### config.mk
export PLATFORM = ihp-sg13g2
export DESIGN_NAME = shift_byte_collector
export DESIGN_NICKNAME = d
export VERILOG_FILES = /design/src/rtl/shift_byte_collector.sv
export SDC_FILE = /design/constraint.sdc
export NUM_CORES = 1
export LEC_CHECK = 0
export BUFFER_PORTS_ARGS = -buffer_cell sg13g2_buf_4
export CAP_MARGIN = 20
export CORE_MARGIN = 20
export CORE_UTILIZATION = 40
export DETAILED_ROUTE_END_ITERATION = 7
export PLACE_DENSITY = 0.58
export SKIP_LAST_GASP = 1
export SLEW_MARGIN = 20
export SYNTH_ARGS = -nofsm -noshare
export SYNTH_HDL_FRONTEND = slang
export SYNTH_SLANG_ARGS = --single-unit
### constraint.sdc
create_clock -name clk -period 1.6 [get_ports clk]
set_clock_uncertainty 0.05 [all_clocks]
set_input_delay 0.08 -clock clk [delete_from_list [all_inputs] [get_ports clk]]
set_output_delay 0.08 -clock clk [all_outputs]
set_load 0.05 [all_outputs]
### src/rtl/shift_byte_collector.sv
// Frame collector: counts shift strobes, captures the parallel word per frame into a small FIFO.
// Optional macro CAPTURE_PARITY_EN stores an even-parity bit with each captured word.
module shift_byte_collector #(
  parameter int WIDTH     = 8,
  parameter int FRAME_LEN = 8,
  parameter int DEPTH     = 4
) (
  input  logic                     clk,
  input  logic                     reset,
  input  logic                     shift_valid,
  input  logic [WIDTH-1:0]         data_in,
  input  logic                     clr_ovf,
  output logic                     m_valid,
  output logic [WIDTH-1:0]         m_data,
  output logic                     m_parity,
  input  logic                     m_ready,
  output logic [$clog2(DEPTH):0]   fifo_count,
  output logic [7:0]               bit_count,
  output logic                     overflow
);

  localparam int PW = $clog2(DEPTH);
  localparam int CW = PW + 1;
`ifdef CAPTURE_PARITY_EN
  localparam int EW = WIDTH + 1;
`else
  localparam int EW = WIDTH;
`endif
  localparam logic [7:0]    LAST_BIT_C = 8'(FRAME_LEN - 1);
  localparam logic [CW-1:0] DEPTH_C    = CW'(DEPTH);
  localparam logic [CW-1:0] ONE_C      = CW'(1);
  localparam logic [CW-1:0] ZERO_C     = CW'(0);

  function automatic logic even_parity(input logic [WIDTH-1:0] d);
    return ^d;
  endfunction

  logic [7:0]    bit_count_r;
  logic          capture_pending_r;
  logic [EW-1:0] mem_r [DEPTH];
  logic [PW-1:0] wr_ptr_r;
  logic [PW-1:0] rd_ptr_r;
  logic [CW-1:0] count_r;
  logic          m_valid_r;
  logic          overflow_r;

  logic          pop_s;
  logic          accept_s;
  logic          drop_s;
  logic [CW-1:0] count_next_s;
  logic [EW-1:0] wr_entry_s;

  // Push/pop qualification and next occupancy
  always_comb begin
    pop_s        = m_valid_r & m_ready;
    accept_s     = 1'b0;
    drop_s       = 1'b0;
    count_next_s = count_r;
    if (capture_pending_r) begin
      accept_s = (count_r != DEPTH_C) | pop_s;
      drop_s   = ~accept_s;
    end else begin
      accept_s = 1'b0;
      drop_s   = 1'b0;
    end
    case ({accept_s, pop_s})
      2'b10:   count_next_s = count_r + ONE_C;
      2'b01:   count_next_s = count_r - ONE_C;
      default: count_next_s = count_r;
    endcase
  end

  // Entry formatting; parity is computed once at capture time
  always_comb begin
`ifdef CAPTURE_PARITY_EN
    wr_entry_s = {even_parity(data_in), data_in};
`else
    wr_entry_s = data_in;
`endif
  end

  // Frame bit counter and one-cycle capture request
  always_ff @(posedge clk or negedge reset) begin
    if (!reset) begin
      bit_count_r       <= 8'd0;
      capture_pending_r <= 1'b0;
    end else if (shift_valid) begin
      if (bit_count_r == LAST_BIT_C) begin
        bit_count_r       <= 8'd0;
        capture_pending_r <= 1'b1;
      end else begin
        bit_count_r       <= bit_count_r + 8'd1;
        capture_pending_r <= 1'b0;
      end
    end else begin
      capture_pending_r <= 1'b0;
    end
  end

  // FIFO storage, pointers, occupancy and sticky overflow
  always_ff @(posedge clk or negedge reset) begin
    if (!reset) begin
      for (int i = 0; i < DEPTH; i++) mem_r[i] <= '0;
      wr_ptr_r   <= '0;
      rd_ptr_r   <= '0;
      count_r    <= ZERO_C;
      m_valid_r  <= 1'b0;
      overflow_r <= 1'b0;
    end else begin
      if (accept_s) begin
        mem_r[wr_ptr_r] <= wr_entry_s;
        wr_ptr_r        <= wr_ptr_r + 1'b1;
      end
      if (pop_s) rd_ptr_r <= rd_ptr_r + 1'b1;
      count_r   <= count_next_s;
      m_valid_r <= (count_next_s != ZERO_C);
      // A drop in the same cycle as a clear keeps the flag set
      if (drop_s)       overflow_r <= 1'b1;
      else if (clr_ovf) overflow_r <= 1'b0;
      else              overflow_r <= overflow_r;
    end
  end

  assign m_valid    = m_valid_r;
  assign m_data     = mem_r[rd_ptr_r][WIDTH-1:0];
`ifdef CAPTURE_PARITY_EN
  assign m_parity   = mem_r[rd_ptr_r][WIDTH];
`else
  assign m_parity   = 1'b0;
`endif
  assign fifo_count = count_r;
  assign bit_count  = bit_count_r;
  assign overflow   = overflow_r;

endmodule
* After elaboration in Yosys (flattened, before gate mapping) *
Index checks and enable logic that the tools add are counted.

word-level totals
  register bits = 50
  input bits = 13
  output and inout port bits = 22
  logic and storage cells = 45

operators by class
  $add $sub $neg = 5
  $lt $le $gt $ge = 3
  equal/unequal tests = 4
  multiplexer cells = 14
  bitwise operators = 5
  reductions and logical operators = 3

operators by type and width
  operator                                                    number
  bitwise mux 32 bit                                          1
  two-way mux 8 bit                                           4
  binary-select mux 8 bit (select 2 bit)                      1
  demux 8 bit (select 2 bit)                                  1
  adder 8 x 1 -> 8 bit, second input constant                 1
  equality test 8 x 3 -> 1 bit, second input constant         1
  greater-or-equal comparator 3 bit, second input constant    2
  two-way mux 1 bit                                           6
  inverter 2 -> 3 bit                                         2
  case mux 3 bit (2 select lines)                             1
  adder 2 x 1 -> 2 bit, second input constant                 2
  adder 3 x 1 -> 3 bit, second input constant                 1
  less-than comparator 3 x 1 -> 1 bit, second input constant  1
  != test 3 bit, second input constant                        1
  nonzero test 3 bit                                          1
  subtractor 3 x 1 -> 3 bit, second input constant            1
  equality test 2 x 1 -> 1 bit, second input constant         1
  equality test 2 bit, second input constant                  1
  nonzero test 2 bit                                          1
  bitwise AND 1 bit                                           1
  logical AND 1 bit                                           1
  inverter 1 bit                                              1
  bitwise OR 1 bit                                            1

* Depth between registers and ports, before layout *
Gate-level depths: netlist of run 1.

  depth in word-level cells = 6
  gate-level depth with buffers = 6
  depth with buffers taken out = 4

* Worst setup path after synthesis of run 1 *
Ideal clock, no wire load.

  kind = register to register
  start point = register m_valid_r, in the netlist m_valid
  end point = register mem_r[0] in the netlist's numbering
  setup time = 0.122 ns
  arrival time = 1.086 ns
  required time = 1.428 ns
  path slack = 0.342 ns
  cell stages (with the launch flop) = 7
  path buffers = 2
  period minus slack after synthesis = 1.258 ns
  path through = dfrbpq_1 nand2_2 nand3_1 buf_4 and4_1 buf_8 mux2_1

on the way
  longest elaborated chain between the ends = 3

RTL lines
  item                            line  RTL
  start: declaration              44    logic m_valid_r;
  start signal: assignment        116   m_valid_r <= (count_next_s != ZERO_C);
  bitwise AND 1 bit               55    pop_s = m_valid_r & m_ready;
  bitwise OR 1 bit                60    accept_s = (count_r != DEPTH_C) | pop_s;
  two-way mux 1 bit               59    if (capture_pending_r) begin
  end signal: indexed assignment  111   mem_r[wr_ptr_r] <= wr_entry_s;
  end: declaration                40    logic [EW-1:0] mem_r [DEPTH];

No other way between the ends.
A chain may end at the register's enable or synchronous reset.

* Worst setup path after layout of run 1 *
  start point = register count_r[1], in the netlist fifo_count[1]
  end point = register mem_r[21] in the netlist's numbering

on the way
  longest elaborated chain between the ends = 3

RTL lines
  item                      line  RTL
  start: declaration        43    logic [CW-1:0] count_r;
  start signal: assignment  115   count_r <= count_next_s;
  != test 3 bit             60
  bitwise OR 1 bit          60
  two-way mux 1 bit         59

No other way between the ends.

==> impl_summary.txt, run 1 <==
----------------------------------------------------
[Timing]
  Pin slew with the least headroom to its limit ... 0.686 ns
  Worst slack on hold paths ... roughly 0.24 ns
  Count of endpoints failing setup in the final report ... 0
  Unrepaired setup endpoints after global routing ... false
  Max-fanout violation count ... 0
  Sum of negative setup slack ... 0 ns
  Final number of max-transition violations ... 0
  Fmax ... between 700 and 800 MHz
  Final worst-path setup slack ... approximately 0.18 ns
  Minimum period implied by the final worst setup slack ... about 1.4 ns
  Max-Slew Margin vs Limit ... about 73%
  Final worst-path cycle share ... 88.9%
  Final number of hold-violating endpoints ... 0

[Yosys]
  Yosys Warn Count ... 1
  Most used standard cell by instance count after synthesis ... sg13g2_dfrbpq_1
  Xor/xnor share of the synthesized area ... under 10%
  Fraction of synthesized area in multiplexers ... 21.8%
  Primary flip-flop cell chosen by synthesis mapping ... sg13g2_dfrbpq_1
  Unique masters post-synth ... 27
  Share of the yosys chip area belonging to registers ... 60.3%
  Post-Synthesis Mean Instance Area ... ~26 um2
  Syn Std Cell Area ... about 4000 um2
  Compound-cell area share of the yosys netlist ... 1.78%
  Synthesized netlist cell count ... 157
  Fraction of the mapped netlist area in simple logic gates ... ~7.4%
  Post-synth top area share ... about three fifths
  Post-synthesis cell type with the largest combined area ... sg13g2_dfrbpq_1
  Top area cells in the synthesized netlist ... sg13g2_dfrbpq_1, sg13g2_mux2_1, sg13g2_mux4_1, sg13g2_xnor2_1, sg13g2_nand3_1
  Synthesized netlist net count ... between 150 and 200
  Top cell types by occurrence after synthesis ... sg13g2_dfrbpq_1, sg13g2_mux2_1, sg13g2_xnor2_1, sg13g2_mux4_1, sg13g2_nand3_1
  Combinational family with the most area after synthesis ... multiplexers
  Seq cells post-synth ... 50

[Detailed routing]
  Total number of vias ... roughly 1400
  Post-route DRC ... 0
  Number of iterations in the first detailed-routing pass ... 4
  Number of DRC markers after the initial detailed-route iteration ... between 70 and 80
  Total wirelength of the detailed-routed design ... 6550 um
  Vias per Instance ... 6.33
  Antenna violation net count after detailed routing ... 0
  Routed wire per std cell ... about 30 um

[Global route]
  First-pass GRT wire length ... approximately 10000 um
  Antenna violations before repair ... 0
  Overflow left after global routing ... 0
  Global Route Metal4 Usage ... 0%
  Metal2 Usage GRT ... between 10% and 20%
  Pin count of the biggest net entering global routing ... 9
  GR Util All Layers ... between 4 and 5%
  Number of global-route vias before repair ... approximately 1600
  Metal3 Use GR ... 7.50%
  Most utilized layer in the global route result ... Metal2

[Worst hold path]
  Class of the most critical hold timing path ... reg2reg
  Start point of the worst min-delay path ... rd_ptr_r[1]
  Hold path depth ... 1
  Capture endpoint of the worst hold path ... rd_ptr_r[1]

[Clock tree]
  Clock Tree Root ... sg13g2_buf_4
  Clock tree from TritonCTS ... done
  Number of cells upsized or downsized after cts ... 0
  Sinks on Clock Net ... 50
  Clock latency on the worst-skew pair ... roughly 0.24 ns
  TritonCTS Buffers ... 9
  Number of buffers on the longest clock path ... 2
  H-tree Lvls ... 3
  Clock-pin slew reported for the worst setup and hold paths after clock tree synthesis ... roughly 0.05 ns

[Finish]
  Layout filler cell count ... roughly 500
  Area added between synthesis and finish ... 20.5%
  Area of all placed cells without fillers ... about 4900 um2
  Final standard cell count with taps included and fillers excluded ... around 220
  Ratio of cells with drive above 1 in the final layout ... 20.6%
  Inserted Diodes ... 0
  Final Net Count ... between 200 and 250

[Floorplanning]
  Die X-Extent ... about 140 um
  Ports ... 35
  Cell Rows ... 25
  Die Y ... 141 um
  Die Area ... 19800 um2
  Tapcell Cnt ... 0
  CORE AREA ... between 9000 and 10000 um2
  Initial Utilization ... a little over two fifths

[Power]
  Design internal power ... roughly 0.0033 W
  Cell Pwr Density ... just over 900 nW/um2
  Switching power share of the total ... between 20% and 30%
  Net Sw Power ... 0.00123 W
  Peak supply drop ... ~5 mV
  Clock power frac ... a little over a tenth
  Combinational group share of total power ... between 30% and 40%
  P_leak ... ~320 nW
  Portion of total power attributed to sequential cells ... 56.0%

[Outcome]
  Result of the run ... completed

[Setup path]
  Arrival time worst endpoint ... approximately 1.5 ns
  Worst endpoint required time ... approximately 1.7 ns
  Startpoint of the worst-slack reg-to-reg timing path ... fifo_count[1]
  Crit-path leading delay family ... simple AND/OR/NAND/NOR gates
  Worst-path fanout max ... 8
  Master of the slowest instance on the critical path ... sg13g2_nand4_1
  Crit-path max cell delay ... between 0.5 and 0.6 ns
  End of the worst register-to-register path ... mem_r[21]
  Critical-path cell list ... nor2_1 -> nand3_1 -> nand4_1 -> mux2_1
  FF-to-FF path depth ... 4
  Critical path capture point type ... flip-flop
  Buffers & Inverters on Critical Path ... 0
  Startpoint type of the worst setup path ... flip-flop
  Startpoint-to-endpoint class of the critical path ... reg2reg
  Worst reg-to-reg setup slack ... roughly 0.18 ns

[Place]
  Setup slack at placement ... 0.105 ns
  Post-detail-place hpwl ... between 4000 and 5000 um
  Cell area reported after detailed placement ... roughly 4500 um2
  Number of port buffers ... 33
  Weighted congestion at the end of routability-driven global placement ... around 0.52
  Placed Cells ... approximately 190

[Flow run]
  Max capacitance violation total ... 0

----------------------------------------------------
-- per-stage QoR --
| stage | power [W] | util (%) |
|---|---|---|
| finish | 0.00458 | 51.7 |
| global route | 0.00477 | 51.7 |
| CTS | 0.00463 | 51.3 |
| detailed placement | 0.00412 | 47.6 |
| global placement | 0.00407 | 47.6 |
| floorplan | 0.00362 | - |
-- per-layer routing --
metal / wire [um] / part of all wire [%]
Metal2: 3600 / 55
Metal3: 2910 / 44
Metal4: 47 / 0.72
Metal5: 0 / 0
-- worst reg2reg max path, stage by stage (launching register included) --
cell             delay (ns)
sg13g2_dfrbpq_1        0.26
sg13g2_nor2_1          0.09
sg13g2_nand3_1         0.07
sg13g2_nand4_1         0.58
sg13g2_mux2_1          0.26
-- state kept, by name, indices dropped and copies added (netlist names) --
register	cells
mem_r	32
rd_ptr_r	2
wr_ptr_r	2
fifo_count	3
bit_count	8
m_valid	1
overflow	1
capture_pending_r	1
-- power by group through the flow --
| stage | registers (W) | clock network [W] | logic (W) |
|---|---|---|---|
| 6_report | 0.00257 | 0.000491 | 0.00152 |
| 4_1_cts | 0.00257 | 0.000509 | 0.00155 |
| 2_1_floorplan | 0.00267 | 0 | 0.000952 |
| 5_1_grt | 0.00260 | 0.000545 | 0.00162 |
| 3_5_place_dp | 0.00260 | 0 | 0.00152 |
| 3_3_place_gp | 0.00256 | 0 | 0.00151 |
-- cells in the final DEF (no fill, tap or decap) --
cell type	n
sg13g2_a21o_1	1
sg13g2_a21oi_1	1
sg13g2_a22oi_1	3
sg13g2_and2_1	1
sg13g2_and3_1	1
sg13g2_and4_1	1
sg13g2_buf_1	12
sg13g2_buf_2	1
sg13g2_buf_4	44
sg13g2_dfrbpq_1	50
sg13g2_dlygate4sd3_1	12
sg13g2_inv_1	9
sg13g2_mux2_1	32
sg13g2_mux4_1	8
sg13g2_nand2_1	7
sg13g2_nand2_2	1
sg13g2_nand2b_1	2
sg13g2_nand3_1	8
sg13g2_nand4_1	2
sg13g2_nor2_1	6
sg13g2_nor3_1	1
sg13g2_nor4_1	2
sg13g2_o21ai_1	2
sg13g2_or4_1	1
sg13g2_tielo	1
sg13g2_xnor2_1	12
sg13g2_xor2_1	2
-- what timing repair did --
| action | in CTS | in global routing |
|---|---|---|
| setup buffers | 0 | 2 |
| hold buffers | 12 | 0 |
| endpoints found under the setup margin | 0 | 16 |
| hold endpoints to repair | 40 | 0 |
-- cell families after synthesis --
group,Yosys count
multiplexers,40
AO/OA/AOI/OAI,7
flip-flops,50
XOR/XNOR,14
other,1
AND/OR/NAND/NOR,33
buffers and inverters,12
-- how the worst max path moves through the flow --
stage | start | to | slack [ns] | cells past startpoint
2_1_floorplan | m_valid | mem_r[0] | 0.34 | 6
3_3_place_gp | fifo_count[1] | mem_r[11] | 0.14 | 5
3_5_place_dp | fifo_count[1] | mem_r[31] | 0.10 | 5
4_1_cts | fifo_count[1] | mem_r[14] | 0.08 | 5
5_1_grt | fifo_count[1] | mem_r[20] | 0.03 | 4
6_report | fifo_count[1] | mem_r[21] | 0.18 | 4
-- layout make-up --
type	instances	area, um2	share of cell area, %
tie	1	7.26	0.148
multi-input combinational	94	1460	29.8
clock inverter	6	32.7	0.667
inverter	3	16.3	0.333
sequential	50	2450	50.0
clock buffer	9	131	2.67
timing repair buffer	60	800	16.3
No activity file was read; power rests on OpenSTA's default activity.
==> run 2: changes to the inputs <==
- ABC_AREA: not set -> 1
==> run 2 against run 1 <==
Sequential power shrank 9.7%. Combinational power decreased by 9%. First-iteration DRC count up 52%. Area after synthesis up 2.6%. Highest routed layer unchanged. Non-clock buffer count is 2 lower. Setup slack improved by 0.18 ns. Wire length rose by 6.2%. Core utilization decreased by 2.6 points. Critical path depth rose by 1.
==> impl_summary.txt, run 2 <==
----------------------------------------------------
[Outcome]
  Result of the run ... completed

[Floorplanning]
  CORE AREA ... 10000 um2 (+5.5%)
  Die X-Extent ... 142 um (+0.92%)
  Cell Rows ... 26 (+4.0%)
  Ports ... 35 (unchanged)
  Tapcell Cnt ... 0 (unchanged)
  Die Y ... 142 um (+0.92%)
  Die Area ... 20200 um2 (+1.9%)
  Initial Utilization ... 41.7% (-1.2 points)

[Clock tree]
  Clock-pin slew reported for the worst setup and hold paths after clock tree synthesis ... 0.05 ns (about the same)
  H-tree Lvls ... 3 (unchanged)
  TritonCTS Buffers ... 9 (unchanged)
  Clock latency on the worst-skew pair ... 0.23 ns (about the same)
  Clock tree from TritonCTS ... done
  Setup repair bufs after CTS ... 0 (unchanged)
  Clock Tree Root ... sg13g2_buf_4
  Sinks on Clock Net ... 50 (unchanged)
  Number of buffers on the longest clock path ... 2 (unchanged)

[Finish]
  Largest register FFs ... 32 (unchanged)
  Most frequent cells in the layout ... sg13g2_dfrbpq_1, sg13g2_nand2_1, sg13g2_buf_4
  Final Net Count ... 315 (+36%)
  Area added between synthesis and finish ... 17.7%
  Ratio of cells with drive above 1 in the final layout ... 19.6% (-1.0 points)
  Most common library cell in the layout ignoring fill and taps ... sg13g2_dfrbpq_1
  Inserted Diodes ... 0 (unchanged)
  Register ranked first by flip-flop count ... mem_r
  Final standard cell count with taps included and fillers excluded ... 306 (+37%)

[Setup path]
  Startpoint type of the worst setup path ... flip-flop
  Critical path capture point type ... primary output
  Worst-path fanout max ... 7 (-1)
  FF-to-FF path depth ... 7 (+3)
  Startpoint of the worst-slack reg-to-reg timing path ... fifo_count[0]
  Worst reg-to-reg setup slack ... 0.43 ns (+0.25 ns)
  Arrival time worst endpoint ... 1.11 ns (-0.38 ns)
  Startpoint-to-endpoint class of the critical path ... reg2out
  First element of the critical path ... rd_ptr_r[0]
  Capture point of the worst path ... m_data[7]
  End of the worst register-to-register path ... mem_r[27]
  Worst endpoint required time ... 1.47 ns (-0.20 ns)

[Timing]
  Final number of hold-violating endpoints ... 0 (unchanged)
  Max-Slew Margin vs Limit ... 91.3% (+19 points)
  Fmax ... 807 MHz (+15%)
  Pin slew with the least headroom to its limit ... 0.219 ns (-0.468 ns)
  Minimum period implied by the final worst setup slack ... 1.24 ns (-0.184 ns)
  Count of endpoints failing setup in the final report ... 0 (unchanged)
  Max-fanout violation count ... 0 (unchanged)
  Unrepaired setup endpoints after global routing ... false
  Final worst-path cycle share ... 77.4% (-12 points)
  Final number of max-transition violations ... 0 (unchanged)
  Sum of negative setup slack ... 0 ns (unchanged)

[Power]
  Clock power frac ... 11.8% (+1.1 points)
  P_leak ... 341 nW (+5.8%)
  Design internal power ... 0.00288 W (-14%)
  Peak supply drop ... 5.74 mV (+12%)
  Combinational group share of total power ... 33.0% (-0.3 points)
  Cell Pwr Density ... 857 nW/um2 (-8.4%)
  Net Sw Power ... 0.00132 W (+6.9%)
  Switching power share of the total ... 31.4% (+4.5 points)
  Portion of total power attributed to sequential cells ... 55.2% (-0.8 points)

[Detailed routing]
  Post-route DRC ... 0 (unchanged)
  Number of iterations in the first detailed-routing pass ... 4 (unchanged)
  Routed wire per std cell ... 22.8 um (-23%)
  DR WL Metal4 ... 110 um (+130%)
  Detailed-routed wire length on Metal3 ... 3160 um (+8.7%)
  Vias per Instance ... 5.70 (-10%)
  Metal2 WL ... 3690 um (+2.6%)
  Total number of vias ... 1743 (+23%)
  Total wirelength of the detailed-routed design ... 6960 um (+6.2%)
  Number of DRC markers after the initial detailed-route iteration ... 108 (+52%)
  Antenna violation net count after detailed routing ... 0 (unchanged)

[Yosys]
  Post-synthesis cell type with the largest combined area ... sg13g2_dfrbpq_1
  Unique masters post-synth ... 26 (-3.7%)
  Top area cells in the synthesized netlist ... sg13g2_dfrbpq_1, sg13g2_nand2_1, sg13g2_a21oi_1, sg13g2_o21ai_1, sg13g2_nor2_1
  Post-Synthesis Mean Instance Area ... 17.2 um2 (-33%)
  Syn Std Cell Area ... 4170 um2 (+2.6%)
  Synthesized netlist net count ... 255 (+50%)
  Most used standard cell by instance count after synthesis ... sg13g2_dfrbpq_1
  Post-synth top area share ... 58.8% (-1.5 points)
  Seq cells post-synth ... 50 (unchanged)
  Yosys Warn Count ... 1 (unchanged)
  Synthesized netlist cell count ... 242 (+54%)
  Top cell types by occurrence after synthesis ... sg13g2_dfrbpq_1, sg13g2_nand2_1, sg13g2_a21oi_1, sg13g2_nor2_1, sg13g2_inv_1
  Primary flip-flop cell chosen by synthesis mapping ... sg13g2_dfrbpq_1
  Share of the yosys chip area belonging to registers ... 58.8% (-1.5 points)

[Place]
  Number of port buffers ... 33 (unchanged)
  Placed Cells ... 288 (+48%)
  Weighted congestion at the end of routability-driven global placement ... 0.496 (-4.2%)
  Post-detail-place hpwl ... 5300 um (+8.7%)

[Global route]
  Number of global-route vias before repair ... 1860 (+20%)
  Antenna violations before repair ... 0 (unchanged)
  Overflow left after global routing ... 0 (unchanged)
  GR Util All Layers ... 5.15% (+0.29 points)
  First-pass GRT wire length ... 11400 um (+11%)
  Pin count of the biggest net entering global routing ... 9 (unchanged)

[Flow run]
  Max capacitance violation total ... 0 (unchanged)

[Worst hold path]
  Class of the most critical hold timing path ... in2reg
  Start point of the worst min-delay path ... data_in[4]

----------------------------------------------------
==> run 2: changes by cell type after synthesis, moves of 15 or more <==
cell / change
sg13g2_nor2_1: +15
sg13g2_a21oi_1: +32
sg13g2_nand2_1: +35
sg13g2_inv_1: +17
sg13g2_mux2_1: -32
sg13g2_o21ai_1: +15
==> run 2: power by group through the flow <==
stage	combinational [W]	clock (W)	sequential (W)
6_report	0.00139	0.000495	0.00232
5_1_grt	0.00152	0.000558	0.00235
4_1_cts	0.00141	0.000510	0.00232
3_5_place_dp	0.00140	0	0.00235
3_3_place_gp	0.00140	0	0.00234
2_1_floorplan	0.000720	0	0.00252
==> run 2: kinds of logic after synthesis <==
family | after synthesis | synth area share, %
xor+xnor | 9 | 3.13
buf+inv | 30 | 5.53
other cells | 1 | 0.174
simple gates | 89 | 17.7
compound gates | 63 | 14.7
flops | 50 | 58.8
==> run 2: what timing repair did <==
item | in CTS | in global routing
resized for setup | 0 | 0
hold buffers | 3 | 0
endpoints found under the hold margin | 6 | 0
==> run 2: worst max-delay path: stages (launching register included) <==
cell	delay [ns]
sg13g2_dfrbpq_1	0.22
sg13g2_inv_1	0.12
sg13g2_buf_1	0.18
sg13g2_nand2_1	0.08
sg13g2_a22oi_1	0.12
sg13g2_buf_4	0.16
==> run 2: worst min path at each step <==
stage | depth (start not counted) | end
2_1_floorplan | 1 | bit_count[0]
3_3_place_gp | 2 | bit_count[0]
3_5_place_dp | 2 | bit_count[0]
4_1_cts | 3 | mem_r[12]
5_1_grt | 3 | mem_r[12]
6_report | 3 | mem_r[12]
==> run 2: per-stage QoR <==
stage	total power, W	util (%)	area, um2	setup WS [ns]	hold WS (ns)
floorplan	0.00324	-	4170	0.442	0.103
global placement	0.00374	46.9	4690	0.460	0.175
detailed placement	0.00375	46.9	4690	0.437	0.175
CTS	0.00425	49.0	4900	0.341	0.0129
global route	0.00443	49.0	4900	0.218	0.00370
finish	0.00420	49.0	4900	0.361	0.0197
==> run 2: final cells by class <==
type / count / area, um2
Clock buffer: 9 / 131
Clock inverter: 6 / 32.7
Fill cell: 595 / 5100
Inverter: 21 / 116
Multi-Input combinational cell: 161 / 1480
Sequential cell: 50 / 2450
Tie cell: 1 / 7.26
Timing Repair Buffer: 58 / 688
==> run 2: per-layer routing <==
| layer | share of wire (%) | global-route usage, % | vias to the layer above |
|---|---|---|---|
| Metal2 | 53 | 12.8 | 764 |
| Metal5 | 0 | 0 | - |
| Metal3 | 45 | 8.33 | 18 |
| Metal4 | 1.6 | 0 | 0 |
| Metal1 | - | - | 961 |
